[config.mk]
export PLATFORM = ihp-sg13g2
export DESIGN_NAME = window_gen_3x3
export DESIGN_NICKNAME = d
export VERILOG_FILES = /design/src/rtl/img_pkg.sv /design/src/rtl/window_gen_3x3_line_buffer.sv /design/src/rtl/window_gen_3x3.sv
export SDC_FILE = /design/constraint.sdc
export NUM_CORES = 1
export LEC_CHECK = 0
export BUFFER_PORTS_ARGS = -buffer_cell sg13g2_buf_2
export CAP_MARGIN = 20
export CELL_PAD_IN_SITES_DETAIL_PLACEMENT = 0
export CELL_PAD_IN_SITES_GLOBAL_PLACEMENT = 1
export CORE_MARGIN = 20
export CORE_UTILIZATION = 25
export DETAILED_ROUTE_END_ITERATION = 8
export GPL_ROUTABILITY_DRIVEN = 0
export GPL_TIMING_DRIVEN = 0
export PLACE_DENSITY = 0.54
export SYNTH_ARGS = -nofsm -noshare
export SYNTH_HDL_FRONTEND = slang
export SYNTH_SLANG_ARGS = --single-unit
[constraint.sdc]
create_clock -name clk -period 1.1 [get_ports clk]
set_input_delay 0.22 -clock clk [delete_from_list [all_inputs] [get_ports clk]]
set_output_delay 0.22 -clock clk [all_outputs]
set_load 0.01 [all_outputs]
[src/rtl/img_pkg.sv]
// Types shared by the 3x3 window generator and the image processor port it feeds.
package img_pkg;

    localparam int PIX_W_DEF = 8;

    typedef logic [7:0] pixel_t;
    typedef pixel_t [0:2][0:2] window_t;

    typedef enum logic {
        FILL = 1'b0,
        RUN  = 1'b1
    } wg_state_t;

endpackage

[src/rtl/window_gen_3x3_line_buffer.sv]
// One image row of delay: dout is the value written DEPTH enables ago (read-before-write).
module line_buffer #(
    parameter int DEPTH = 8,
    parameter int WIDTH = 8
) (
    input  logic             clk,
    input  logic             rst,
    input  logic             en,
    input  logic [WIDTH-1:0] din,
    output logic [WIDTH-1:0] dout
);

    localparam int AW = $clog2(DEPTH);
    localparam logic [AW-1:0] PTR_LAST = AW'(DEPTH - 1);

    logic [WIDTH-1:0] r_mem [DEPTH];
    logic [AW-1:0]    r_ptr;

    assign dout = r_mem[r_ptr];

    always_ff @(posedge clk) begin
        if (rst) begin
            r_ptr <= '0;
        end else if (en) begin
            r_ptr <= (r_ptr == PTR_LAST) ? '0 : r_ptr + AW'(1);
        end
    end

    always_ff @(posedge clk) begin
        if (en) begin
            r_mem[r_ptr] <= din;
        end
    end

endmodule

[src/rtl/window_gen_3x3.sv]
// Raster pixel stream to 3x3 neighbourhood stream; no edge padding, one-entry output register.
module window_gen_3x3
    import img_pkg::*;
#(
    parameter int IMG_WIDTH  = 8,
    parameter int IMG_HEIGHT = 8,
    parameter int PIX_W      = PIX_W_DEF
) (
    input  logic                        clk,
    input  logic                        rst,
    input  logic [PIX_W-1:0]            pixel_in,
    input  logic                        pixel_sof,
    input  logic                        pixel_valid,
    output logic                        pixel_ready,
    output logic [0:2][0:2][PIX_W-1:0]  window,
    output logic                        window_valid,
    input  logic                        window_ready,
    output logic                        window_last
);

    localparam int CW = $clog2(IMG_WIDTH);
    localparam int RW = $clog2(IMG_HEIGHT);
    localparam logic [CW-1:0] COL_LAST = CW'(IMG_WIDTH - 1);
    localparam logic [RW-1:0] ROW_LAST = RW'(IMG_HEIGHT - 1);

    logic [CW-1:0]                 r_col;
    logic [RW-1:0]                 r_row;
    wg_state_t                     r_state;
    wg_state_t                     w_state_nxt;
    logic                          w_accept;
    logic                          w_load;
    logic                          w_last_px;
    logic [PIX_W-1:0]              w_lb0_dout;
    logic [PIX_W-1:0]              w_lb1_dout;
    logic [0:2][PIX_W-1:0]         w_taps;
    logic [0:2][0:1][PIX_W-1:0]    r_hist;
    logic [0:2][0:2][PIX_W-1:0]    w_win_nxt;

    assign pixel_ready = !window_valid || window_ready;
    assign w_accept    = pixel_valid && pixel_ready;

    line_buffer #(.DEPTH(IMG_WIDTH), .WIDTH(PIX_W)) u_lb0 (
        .clk  (clk),
        .rst  (rst),
        .en   (w_accept),
        .din  (pixel_in),
        .dout (w_lb0_dout)
    );

    line_buffer #(.DEPTH(IMG_WIDTH), .WIDTH(PIX_W)) u_lb1 (
        .clk  (clk),
        .rst  (rst),
        .en   (w_accept),
        .din  (w_lb0_dout),
        .dout (w_lb1_dout)
    );

    assign w_taps[0] = w_lb1_dout;
    assign w_taps[1] = w_lb0_dout;
    assign w_taps[2] = pixel_in;

    // Two registered columns per row; the live taps form the newest column.
    always_comb begin
        w_win_nxt = '0;
        for (int i = 0; i < 3; i++) begin
            w_win_nxt[i][0] = r_hist[i][0];
            w_win_nxt[i][1] = r_hist[i][1];
            w_win_nxt[i][2] = w_taps[i];
        end
    end

    always_ff @(posedge clk) begin
        if (w_accept) begin
            for (int i = 0; i < 3; i++) begin
                r_hist[i][0] <= r_hist[i][1];
                r_hist[i][1] <= w_taps[i];
            end
        end
    end

    always_ff @(posedge clk) begin
        if (rst) begin
            r_col <= '0;
            r_row <= '0;
        end else if (w_accept) begin
            if (pixel_sof) begin
                r_col <= CW'(1);
                r_row <= '0;
            end else if (r_col == COL_LAST) begin
                r_col <= '0;
                r_row <= (r_row == ROW_LAST) ? '0 : r_row + RW'(1);
            end else begin
                r_col <= r_col + CW'(1);
            end
        end
    end

    always_ff @(posedge clk) begin
        if (rst) begin
            r_state <= FILL;
        end else begin
            r_state <= w_state_nxt;
        end
    end

    // RUN is entered exactly when the row counter reaches 2, so it doubles as the row >= 2 gate.
    always_comb begin
        w_state_nxt = r_state;
        w_load      = 1'b0;
        w_last_px   = 1'b0;
        if (w_accept) begin
            if (pixel_sof) begin
                w_state_nxt = FILL;
            end else begin
                case (r_state)
                    FILL: begin
                        if (r_row == RW'(1) && r_col == COL_LAST) begin
                            w_state_nxt = RUN;
                        end
                    end
                    RUN: begin
                        if (r_col >= CW'(2)) begin
                            w_load    = 1'b1;
                            w_last_px = (r_row == ROW_LAST) && (r_col == COL_LAST);
                        end
                        if (r_row == ROW_LAST && r_col == COL_LAST) begin
                            w_state_nxt = FILL;
                        end
                    end
                    default: w_state_nxt = FILL;
                endcase
            end
        end
    end

    always_ff @(posedge clk) begin
        if (rst) begin
            window       <= '0;
            window_valid <= 1'b0;
            window_last  <= 1'b0;
        end else if (w_load) begin
            window       <= w_win_nxt;
            window_valid <= 1'b1;
            window_last  <= w_last_px;
        end else if (window_ready) begin
            window_valid <= 1'b0;
            window_last  <= 1'b0;
        end
    end

endmodule

==> qor.yml, run 1 <==
timing:
  finalHoldViolCount: 0
  finalCritPeriodShare_pct: 112
  tightest_slew_ns: 0.327
  fmax_mhz: 813
  setup_slack_ns: -0.130
  rsz0062_at_grt: "yes"
  period_minus_slack_ns: 1.23
  setup-tns-final_ns: -10.75
  fin_skew_ns: 0.00712
  drv_fanout: 0
  finalMaxSlewViolations: 0
  slew_headroom_pct: 86.9
  setup_viol: 194
cells_and_area:
  layout_commonest_cell: "tiehi"
  nets: 1380
  drive_above_1_share_pct: 30.4
  final_util_pct: 36.0
  synthToLayoutAreaGrowth_pct: 40.7
  layout_common_cells: "269 x tiehi, 264 x dfrbpq_1, 190 x mux2_1, 104 x buf_16, 87 x buf_2"
  n_antenna_cell: 0
floorplanning:
  tap_cells: 0
  core_um2: 84100
  io_pins: 88
  initial_core_util_pct: 25.6
  die_w_um: 333
  die_h_um: 333
  num_rows: 76
  dieArea_um2: 111000
global_routing:
  gr-usage-all-layers_pct: 5.16
  antenna_found_initial: 0
  overflow: 0
  grt_pass1_vias: 8351
  grt_pass1_wl_um: 64800
  grt_max_degree: 9
clocking:
  cts-root-buf: "buf_16"
  cts.sinks: 269
  insertion_delay_ns: 0.27
  cts_max_level: 3
  cts_inserted_buffers: 43
  clkSlewWorstSetupHoldPaths_ns: 0.02
  clk_path_buf_depth: 3
  cts_tree: "built"
logic_synthesis:
  synth_flop_cell: "dfrbpq_1"
  synth_area_um2: 21500
  ys_types: 29
  ys_warn_count: 1
  synth_area_leaders: "dfrbpq_1 61%, mux2_1 16%, mux4_1 5.7%"
  yosys.area.top_type: "dfrbpq_1"
  yosys.area.top_type_share_pct: 61.2
  ys_ff_latch: 269
  postSynthCellCount: 885
  synth.avg_cell_area_um2: 24.3
  synth_seq_area_share_pct: 61.2
status:
  outcome: "complete, but fails checks"
  violations: "setup timing"
setup_path:
  worstPathRequired_ns: 1.25
  start_kind: "flop"
  cp.arrival_ns: 1.37
  endpoint_kind: "flop"
  reg2reg_slack_ns: -0.13
  critPathMaxFanout: 8
  worst-setup-path-type: "flop to flop"
power:
  p_per_area_nw_per_um2: 975
  p_leak_nw: 3620
  ir_worst_vdd_uv: 30500
detailed_routing:
  drtAntennaViolNets: 0
  post-route-drc-count: 0
  routed_wl_um: 43900
  wl_per_cell_um: 32.0
  viasPerCell: 5.41
  vias: 7417
  drt-initial-drc-count: 241
  metal3_length_um: 19900
  wl_metal4_um: 149
  metal2_length_um: 23800
  first_pass_iters: 5
job:
  drv_cap: 0
min_path:
  worstHoldStart: "pixel_in[2]"
  hold_class: "input pin to flop"
place:
  dp_hpwl_um: 31900
  io_buffer_count: 77
per-layer routing:
metal	GRT usage, %	vias to the layer above	part of all wire [%]
Metal5	0	-	0
Metal2	12.3	3342	54
Metal1	-	4050	-
Metal4	0	0	0.34
Metal3	8.72	25	45
state kept, by name (all words and copies together), names as in the netlist, named ones only:
register      flops
u_lb0.r_ptr       3
window_last       1
u_lb0.r_mem      64
u_lb1.r_ptr       3
window_valid      1
r_hist           48
window           72
r_row             3
r_col             3
r_state           1
u_lb1.r_mem      64
through the flow:
stage | instance area, µm² | total power, mW | setup WS (ns) | hold slack [ns] | std cells
2_1_floorplan | 23500 | 18.2 | 0.0321 | 0.273 | 1153
3_3_place_gp | 24200 | 19.0 | -0.254 | 0.283 | 1230
3_5_place_dp | 24600 | 19.1 | -0.761 | 0.287 | 1284
4_1_cts | 28800 | 29.6 | -0.182 | 0.120 | 1358
5_1_grt | 30300 | 30.5 | -0.208 | 0.127 | 1372
6_report | 30300 | 29.5 | -0.130 | 0.172 | 1372
worst paths after layout:
check,to,depth (start not counted)
worst min register to register,window[22],2
worst min-delay path,window[2],3
worst max register to register,u_lb1.r_mem[0][6],7
worst max-delay path,u_lb1.r_mem[0][6],7
worst max-delay path, stage by stage, from the launching register on:
cell      delay, ns
dfrbpq_2       0.22
buf_16         0.09
buf_16         0.08
mux4_1         0.27
mux2_1         0.16
buf_8          0.10
buf_16         0.07
mux2_1         0.11
power breakdown:
group / total, mW / switching [mW] / internal (mW)
logic: 3.54 / 1.26 / 2.28
clock network: 9.64 / 3.10 / 6.54
registers: 16.3 / 0.677 / 15.6
total: 29.5 / 5.04 / 24.5
area by class of cell:
class / count / area, µm²
inverter: 8 / 56.2
buffer: 79 / 1630
sequential: 269 / 13200
clock buffer: 50 / 2250
timing repair buffer: 178 / 3250
fill: 5174 / 53800
multi-input combinational: 519 / 7940
tie: 269 / 1950
cell usage after synthesis, types with 2 or more instances:
library cell  instances
a21oi_1              69
and2_1                2
buf_1                26
buf_2                26
buf_4                24
buf_8                12
dfrbpq_1            269
inv_1                 7
mux2_1              193
mux4_1               32
nand2_1             115
nand2b_1              3
nand3_1               4
nand3b_1              4
nand4_1               7
nor2_1               42
nor2_2                2
nor2b_1               3
nor3_1               19
nor4_2                2
o21ai_1               8
or3_1                 5
or4_1                 2
xnor2_1               4
cell families after synthesis:
logic type             Yosys count  synth area share, %
flip-flops                     269                 61.2
multiplexers                   225                 21.9
AND/OR/NAND/NOR                213                 8.13
buffers and inverters           96                 5.14
AO/OA/AOI/OAI                   77                 3.25
XOR/XNOR                         4                0.270
other                            1               0.0337
timing repair:
action	CTS	global route
resized for setup	225	181
hold buffers	0	0
setup buffers	27	20
pin swaps	20	53
endpoints found under the setup margin	261	240
Note: power is estimated with default switching activity, not from simulation.
==> run 2: changes to the inputs <==
--- a/config.mk
+++ b/config.mk
@@ -5,16 +5,18 @@
 export SDC_FILE = /design/constraint.sdc
 export NUM_CORES = 1
 export LEC_CHECK = 0
+export ABC_AREA = 1
 export BUFFER_PORTS_ARGS = -buffer_cell sg13g2_buf_2
 export CAP_MARGIN = 20
 export CELL_PAD_IN_SITES_DETAIL_PLACEMENT = 0
 export CELL_PAD_IN_SITES_GLOBAL_PLACEMENT = 1
 export CORE_MARGIN = 20
 export CORE_UTILIZATION = 25
+export CTS_CLUSTER_DIAMETER = 80
 export DETAILED_ROUTE_END_ITERATION = 8
 export GPL_ROUTABILITY_DRIVEN = 0
 export GPL_TIMING_DRIVEN = 0
-export PLACE_DENSITY = 0.54
+export PLACE_DENSITY = 0.56
 export SYNTH_ARGS = -nofsm -noshare
 export SYNTH_HDL_FRONTEND = slang
 export SYNTH_SLANG_ARGS = --single-unit
==> qor.yml, run 2 <==
floorplanning:
  initial_core_util_pct: 25.5  # was 25.6%
  io_pins: 88  # unchanged
  num_rows: 78  # was 76
  die_h_um: 340  # was 333 µm
  core_um2: 88300  # was 84100 µm²
  die_w_um: 340  # was 333 µm
  tap_cells: 0  # unchanged
  dieArea_um2: 116000  # was 111000 µm²
timing:
  fmax_mhz: 806  # was 813 MHz
  drv_fanout: 0  # unchanged
  setup-tns-final_ns: -12.57  # was -10.75 ns
  finalHoldViolCount: 0  # unchanged
  rsz0062_at_grt: "yes"  # unchanged
  period_minus_slack_ns: 1.24  # was 1.23 ns
  tightest_slew_ns: 0.316  # was 0.327 ns
  fin_skew_ns: 0.00827  # was 0.00712 ns
  setup_slack_ns: -0.141  # was -0.130 ns
  finalMaxSlewViolations: 0  # unchanged
  slew_headroom_pct: 87.4  # was 86.9%
  setup_viol: 205  # was 194
  finalCritPeriodShare_pct: 113  # was 112%
setup_path:
  start_kind: "flop"  # unchanged
  endpoint_kind: "flop"  # unchanged
  cp.arrival_ns: 1.39  # was 1.37 ns
  worstPathRequired_ns: 1.25  # about the same
  critPathMaxFanout: 8  # unchanged
  worst-setup-path-type: "flop to flop"  # unchanged
power:
  p_per_area_nw_per_um2: 873  # was 975 nW/µm²
  ir_worst_vdd_uv: 66500  # was 30500 µV
  p_leak_nw: 3730  # was 3620 nW
logic_synthesis:
  ys_ff_latch: 269  # unchanged
  ys_warn_count: 1  # unchanged
  yosys.area.top_type: "dfrbpq_1"  # unchanged
  postSynthCellCount: 1353  # was 885
  synth_area_um2: 22500  # was 21500 µm²
  synth_seq_area_share_pct: 58.6  # was 61.2%
  synth_area_leaders: "dfrbpq_1 59%, a21oi_1 6.9%, nand2_1 6.8%"  # was dfrbpq_1 61%, mux2_1 16%, mux4_1 5.7%
  synth_flop_cell: "dfrbpq_1"  # unchanged
  yosys-top-cells-count: "269 x dfrbpq_1, 210 x nand2_1, 172 x a21oi_1, 165 x inv_1, 131 x o21ai_1"  # was 269 x dfrbpq_1, 193 x mux2_1, 115 x nand2_1, 69 x a21oi_1, 42 x nor2_1
  yosys.area.top_type_share_pct: 58.6  # was 61.2%
  ys_types: 26  # was 29
  synth.avg_cell_area_um2: 16.6  # was 24.3 µm²
  synth_most_common_cell: "dfrbpq_1"  # unchanged
detailed_routing:
  drtAntennaViolNets: 0  # unchanged
  first_pass_iters: 4  # was 5
  viasPerCell: 5.19  # was 5.41
  metal2_length_um: 29600  # was 23800 µm
  post-route-drc-count: 0  # unchanged
  vias: 9960  # was 7417
  top_layer_used: "Metal4"  # unchanged
  wl_per_cell_um: 27.9  # was 32.0 µm
  metal3_length_um: 23200  # was 19900 µm
  routed_wl_um: 53500  # was 43900 µm
  wl_metal4_um: 737  # was 149 µm
  drt-initial-drc-count: 407  # was 241
cells_and_area:
  seq_area_um2: 13200  # about the same
  nets: 1924  # was 1380
  layout_commonest_cell: "tiehi"  # unchanged
  layout_common_cells: "269 x tiehi, 265 x dfrbpq_1, 167 x nand2_1, 162 x inv_1, 131 x o21ai_1"  # was 269 x tiehi, 264 x dfrbpq_1, 190 x mux2_1, 104 x buf_16, 87 x buf_2
  synthToLayoutAreaGrowth_pct: 44.6  # was 40.7%
  top_regs: "window: 72 flops, u_lb0.r_mem: 64 flops, u_lb1.r_mem: 64 flops"  # unchanged
  largest-register: "window"  # unchanged
  multi_input_area_um2: 8080  # was 7940 µm²
  fillers: 5611  # was 5174
  largest_reg_flops: 72  # unchanged
  final_util_pct: 36.8  # was 36.0%
  drive_above_1_share_pct: 27.8  # was 30.4%
clocking:
  clk_path_buf_depth: 3  # unchanged
  cts_tree: "built"  # unchanged
  cts-root-buf: "buf_16"  # unchanged
  cts_max_level: 3  # unchanged
  cts.sinks: 269  # unchanged
  insertion_delay_ns: 0.27  # about the same
  clkSlewWorstSetupHoldPaths_ns: 0.02  # about the same
  cts_inserted_buffers: 43  # unchanged
global_routing:
  grt_pass1_vias: 10614  # was 8351
  grt_max_degree: 9  # unchanged
  antenna_found_initial: 0  # unchanged
  overflow: 0  # unchanged
  grt_pass1_wl_um: 79500  # was 64800 µm
  gr-usage-all-layers_pct: 6.01  # was 5.16%
place:
  io_buffer_count: 86  # was 77
  dp_hpwl_um: 39800  # was 31900 µm
status:
  outcome: "complete, but fails checks"  # unchanged
  violations: "setup timing"  # unchanged
min_path:
  hold_class: "input pin to flop"  # unchanged
job:
  drv_cap: 0  # unchanged
[run 2: cell types whose count changed in the layout (fill, tap and decap cells not counted), sizes merged, moves of 46 or more]
cell and change:
nor2 +71, buf +79, nand3 +72, a21oi +109, nand2 +101, inv +163
o21ai +123, mux2 -169, nand2b +46
[run 2: layout make-up]
cell class	count	share of cell area, %
antenna	1	0.0167
buffer	88	5.59
clock buffer	49	6.83
clock inverter	3	0.0502
inverter	168	2.94
multi-input combinational	823	24.9
sequential	269	40.5
tie	269	6.00
timing repair buffer	249	13.2
[run 2: cell families (layout without fill, tap and decap cells)]
kind of cell | Yosys count | after routing | share of synthesized area (%)
other | 1 | 270 | 0.0323
XOR/XNOR | 1 | 1 | 0.0645
flip-flops | 269 | 269 | 58.6
AND/OR/NAND/NOR | 488 | 488 | 17.6
multiplexers | 24 | 24 | 1.94
AO/OA/AOI/OAI | 310 | 310 | 12.7
buffers and inverters | 260 | 557 | 9.10
[run 2: worst max-delay path, stage by stage, from the launching register on]
cell and delay, ns:
dfrbpq_2 0.18, nand2_2 0.04, nand2_2 0.08, buf_8 0.10, buf_2 0.09, buf_16 0.08
buf_16 0.07, nor4_2 0.08, buf_2 0.15, buf_8 0.10, buf_16 0.07, nor2_2 0.03
a21oi_2 0.05
[run 2: metrics by stage]
stage	power, mW	hold WS (ns)	cell area, µm²	worst slack [ns]	std cells
CTS	28.4	0.110	31200	-0.169	1900
finish	28.4	0.165	32500	-0.141	1919
floorplan	16.8	0.266	24400	0.0161	1621
global route	29.4	0.110	32500	-0.207	1918
detailed placement	17.7	0.278	25800	-0.837	1790
global placement	17.6	0.276	25200	-0.382	1707
[run 2: repair_timing]
item,CTS,global route
resized for setup,398,149
setup buffers,60,27
gates cloned,0,0
setup endpoints to repair,259,250
pin swaps,52,44
hold buffers,0,0
[run 2: layer usage]
metal	track usage, %	vias to the layer above
Metal4	0.0619	0
Metal3	9.53	65
Metal1	-	5429
Metal2	15.0	4466
Metal5	0	-
[run 2: path summary, 6_finish.rpt]
check        cells after the start  slack [ns]    startpoint           endpoint
max                             12       -0.14  window_valid  u_lb1.r_mem[2][5]
min                              3        0.17   pixel_in[6]          r_hist[6]
max reg2reg                     12       -0.14  window_valid  u_lb1.r_mem[2][5]
min reg2reg                      2        0.28     window[2]          window[2]
[run 2: power breakdown]
part           switching (mW)  internal (mW)
clock                    3.18           6.48
sequential              0.468           14.8
combinational            1.76           1.70
total                    5.40           23.0
==> run 3: changes to the inputs <==
--- a/config.mk
+++ b/config.mk
@@ -10,7 +10,6 @@
 export CAP_MARGIN = 20
 export CELL_PAD_IN_SITES_DETAIL_PLACEMENT = 0
 export CELL_PAD_IN_SITES_GLOBAL_PLACEMENT = 1
-export CORE_MARGIN = 20
 export CORE_UTILIZATION = 25
 export CTS_CLUSTER_DIAMETER = 80
 export DETAILED_ROUTE_END_ITERATION = 8
==> qor.yml, run 3 (synthesis gave the netlist of run 2 again) <==
timing:
  fmax_mhz: 829  # was 806 MHz
  finalCritPeriodShare_pct: 110  # was 113%
  setup_slack_ns: -0.106  # was -0.141 ns
  hold_ws_ns: 0.165  # about the same
  drv_fanout: 0  # unchanged
  rsz0062_at_grt: "yes"  # unchanged
  setup_viol: 192  # was 205
  period_minus_slack_ns: 1.21  # was 1.24 ns
  fin_skew_ns: 0.00915  # was 0.00827 ns
  tightest_slew_ns: 0.328  # was 0.316 ns
  slew_headroom_pct: 86.9  # was 87.4%
  finalHoldViolCount: 0  # unchanged
  finalMaxSlewViolations: 0  # unchanged
setup_path:
  worstPathRequired_ns: 1.24  # was 1.25 ns
  endpoint_kind: "flop"  # unchanged
  critPathMaxFanout: 8  # unchanged
  reg2reg_slack_ns: -0.11  # was -0.14 ns
  cp.arrival_ns: 1.35  # was 1.39 ns
  start_kind: "flop"  # unchanged
  r2r_end: "u_lb1.r_mem[6][2]"  # was u_lb1.r_mem[2][5]
  rr_worst_depth: 11  # was 12
  worst-setup-path-type: "flop to flop"  # unchanged
job:
  drv_cap: 0  # unchanged
cells_and_area:
  layout_common_cells: "269 x tiehi, 266 x dfrbpq_1, 165 x nand2_1, 164 x inv_1, 131 x o21ai_1"  # was 269 x tiehi, 265 x dfrbpq_1, 167 x nand2_1, 162 x inv_1, 131 x o21ai_1
  n_antenna_cell: 0  # was 1
  layout_commonest_cell: "tiehi"  # unchanged
  largest_reg_flops: 72  # unchanged
  final_util_pct: 36.4  # was 36.8%
  finalNonFillerCells: 1914  # was 1919
  fillers: 5639  # was 5611
  stdcell_area_um2: 32100  # was 32500 µm²
  top_regs: "window: 72 flops, u_lb0.r_mem: 64 flops, u_lb1.r_mem: 64 flops"  # unchanged
  largest-register: "window"  # unchanged
  nets: 1919  # was 1924
  drive_above_1_share_pct: 26.1  # was 27.8%
  synthToLayoutAreaGrowth_pct: 42.8  # was 44.6%
detailed_routing:
  wl_per_cell_um: 27.7  # was 27.9 µm
  routed_wl_um: 53000  # was 53500 µm
  viasPerCell: 5.16  # was 5.19
  drt-initial-drc-count: 369  # was 407
  drtAntennaViolNets: 0  # unchanged
  vias: 9868  # was 9960
  post-route-drc-count: 0  # unchanged
  metal2_length_um: 29300  # was 29600 µm
  wl_metal4_um: 578  # was 737 µm
  first_pass_iters: 4  # unchanged
  metal3_length_um: 23200  # about the same
clocking:
  cts.sinks: 269  # unchanged
  clk_path_buf_depth: 3  # unchanged
  cts_tree: "built"  # unchanged
  cts_max_level: 3  # unchanged
  cts_inserted_buffers: 44  # was 43
  insertion_delay_ns: 0.27  # about the same
  clkSlewWorstSetupHoldPaths_ns: 0.02  # about the same
  cts-root-buf: "buf_16"  # unchanged
floorplanning:
  core_um2: 88300  # unchanged
  die_h_um: 335  # was 340 µm
  io_pins: 88  # unchanged
  initial_core_util_pct: 25.5  # unchanged
  dieArea_um2: 112000  # was 116000 µm²
  num_rows: 78  # unchanged
  tap_cells: 0  # unchanged
  die_w_um: 335  # was 340 µm
place:
  io_buffer_count: 86  # unchanged
  dp_hpwl_um: 39700  # was 39800 µm
  place_inst: 1790  # unchanged
  placed_area_um2: 25800  # unchanged
global_routing:
  gr-usage-all-layers_pct: 6.15  # was 6.01%
  grt_max_degree: 9  # unchanged
  grt_pass1_wl_um: 78600  # was 79500 µm
  overflow: 0  # unchanged
  antenna_found_initial: 0  # unchanged
  grt_pass1_vias: 10595  # was 10614
power:
  p_per_area_nw_per_um2: 888  # was 873 nW/µm²
  ir_worst_vdd_uv: 52200  # was 66500 µV
  p_leak_nw: 3750  # was 3730 nW
min_path:
  min_to: "r_hist[2]"  # was r_hist[6]
  hold_class: "input pin to flop"  # unchanged
  worstHoldStart: "pixel_in[2]"  # was pixel_in[6]
  hold_path_depth: 3  # unchanged
status:
  outcome: "complete, but fails checks"  # unchanged
  violations: "setup timing"  # unchanged
==> run 3: cell types whose count changed in the layout (fill, tap and decap cells not counted), sizes merged <==
| cell | delta |
|---|---|
| buf | -4 |
| antennanp | -1 |
==> run 3: report_power, final <==
part / internal [mW] / total [mW] / switching, mW
logic: 1.66 / 3.37 / 1.71
registers: 14.8 / 15.3 / 0.474
clock network: 6.68 / 9.88 / 3.20
total: 23.1 / 28.5 / 5.39
==> run 3: stage by stage <==
| stage | total power, mW | setup TNS, ns | worst slack [ns] |
|---|---|---|---|
| floorplan | 16.8 | 0 | 0.0161 |
| global placement | 17.6 | -55.22 | -0.369 |
| detailed placement | 17.7 | -124.15 | -0.836 |
| CTS | 28.5 | -15.70 | -0.144 |
| global route | 29.5 | -31.17 | -0.217 |
| finish | 28.5 | -9.57 | -0.106 |
==> run 3: final cells by class <==
type                            instances  area (µm²)  area share, %
Buffer                                 83        1630           5.08
Clock buffer                           51        2290           7.13
Clock inverter                          3        16.3         0.0508
Inverter                              168         956           2.98
Multi-Input combinational cell        823        7910           24.6
Sequential cell                       269       13200           41.0
Tie cell                              269        1950           6.08
Timing Repair Buffer                  248        4180           13.0
==> run 3: what timing repair did <==
action	4_1_cts	5_1_grt
setup endpoints to repair	264	244
gates resized for setup	393	106
pin swaps	53	47
hold buffers	0	0
setup buffers	75	20
==> run 3: how the worst max path moves through the flow <==
stage	to	slack [ns]	cells after the start
6_report	u_lb1.r_mem[6][2]	-0.11	11
5_1_grt	u_lb0.r_mem[6][5]	-0.22	10
4_1_cts	window[64]	-0.14	12
3_5_place_dp	u_lb1.r_mem[2][5]	-0.84	12
3_3_place_gp	u_lb1.r_mem[2][6]	-0.37	10
2_1_floorplan	u_lb1.r_mem[1][5]	0.02	9
==> run 3: per-layer routing <==
layer | GRT usage [%] | vias to the layer above | share of wire, %
Metal5 | 0 | - | 0
Metal4 | 0.117 | 0 | 1.1
Metal3 | 9.86 | 69 | 44
Metal2 | 15.1 | 4387 | 55
Metal1 | - | 5412 | -
==> run 3: worst max-delay path, stage by stage (launching register included) <==
cell	delay [ns]
dfrbpq_2	0.20
buf_16	0.09
inv_8	0.04
buf_16	0.07
buf_16	0.07
nand2_1	0.05
nand3_1	0.06
nand3_1	0.17
nand2_2	0.08
buf_8	0.09
buf_4	0.10
a21oi_1	0.06
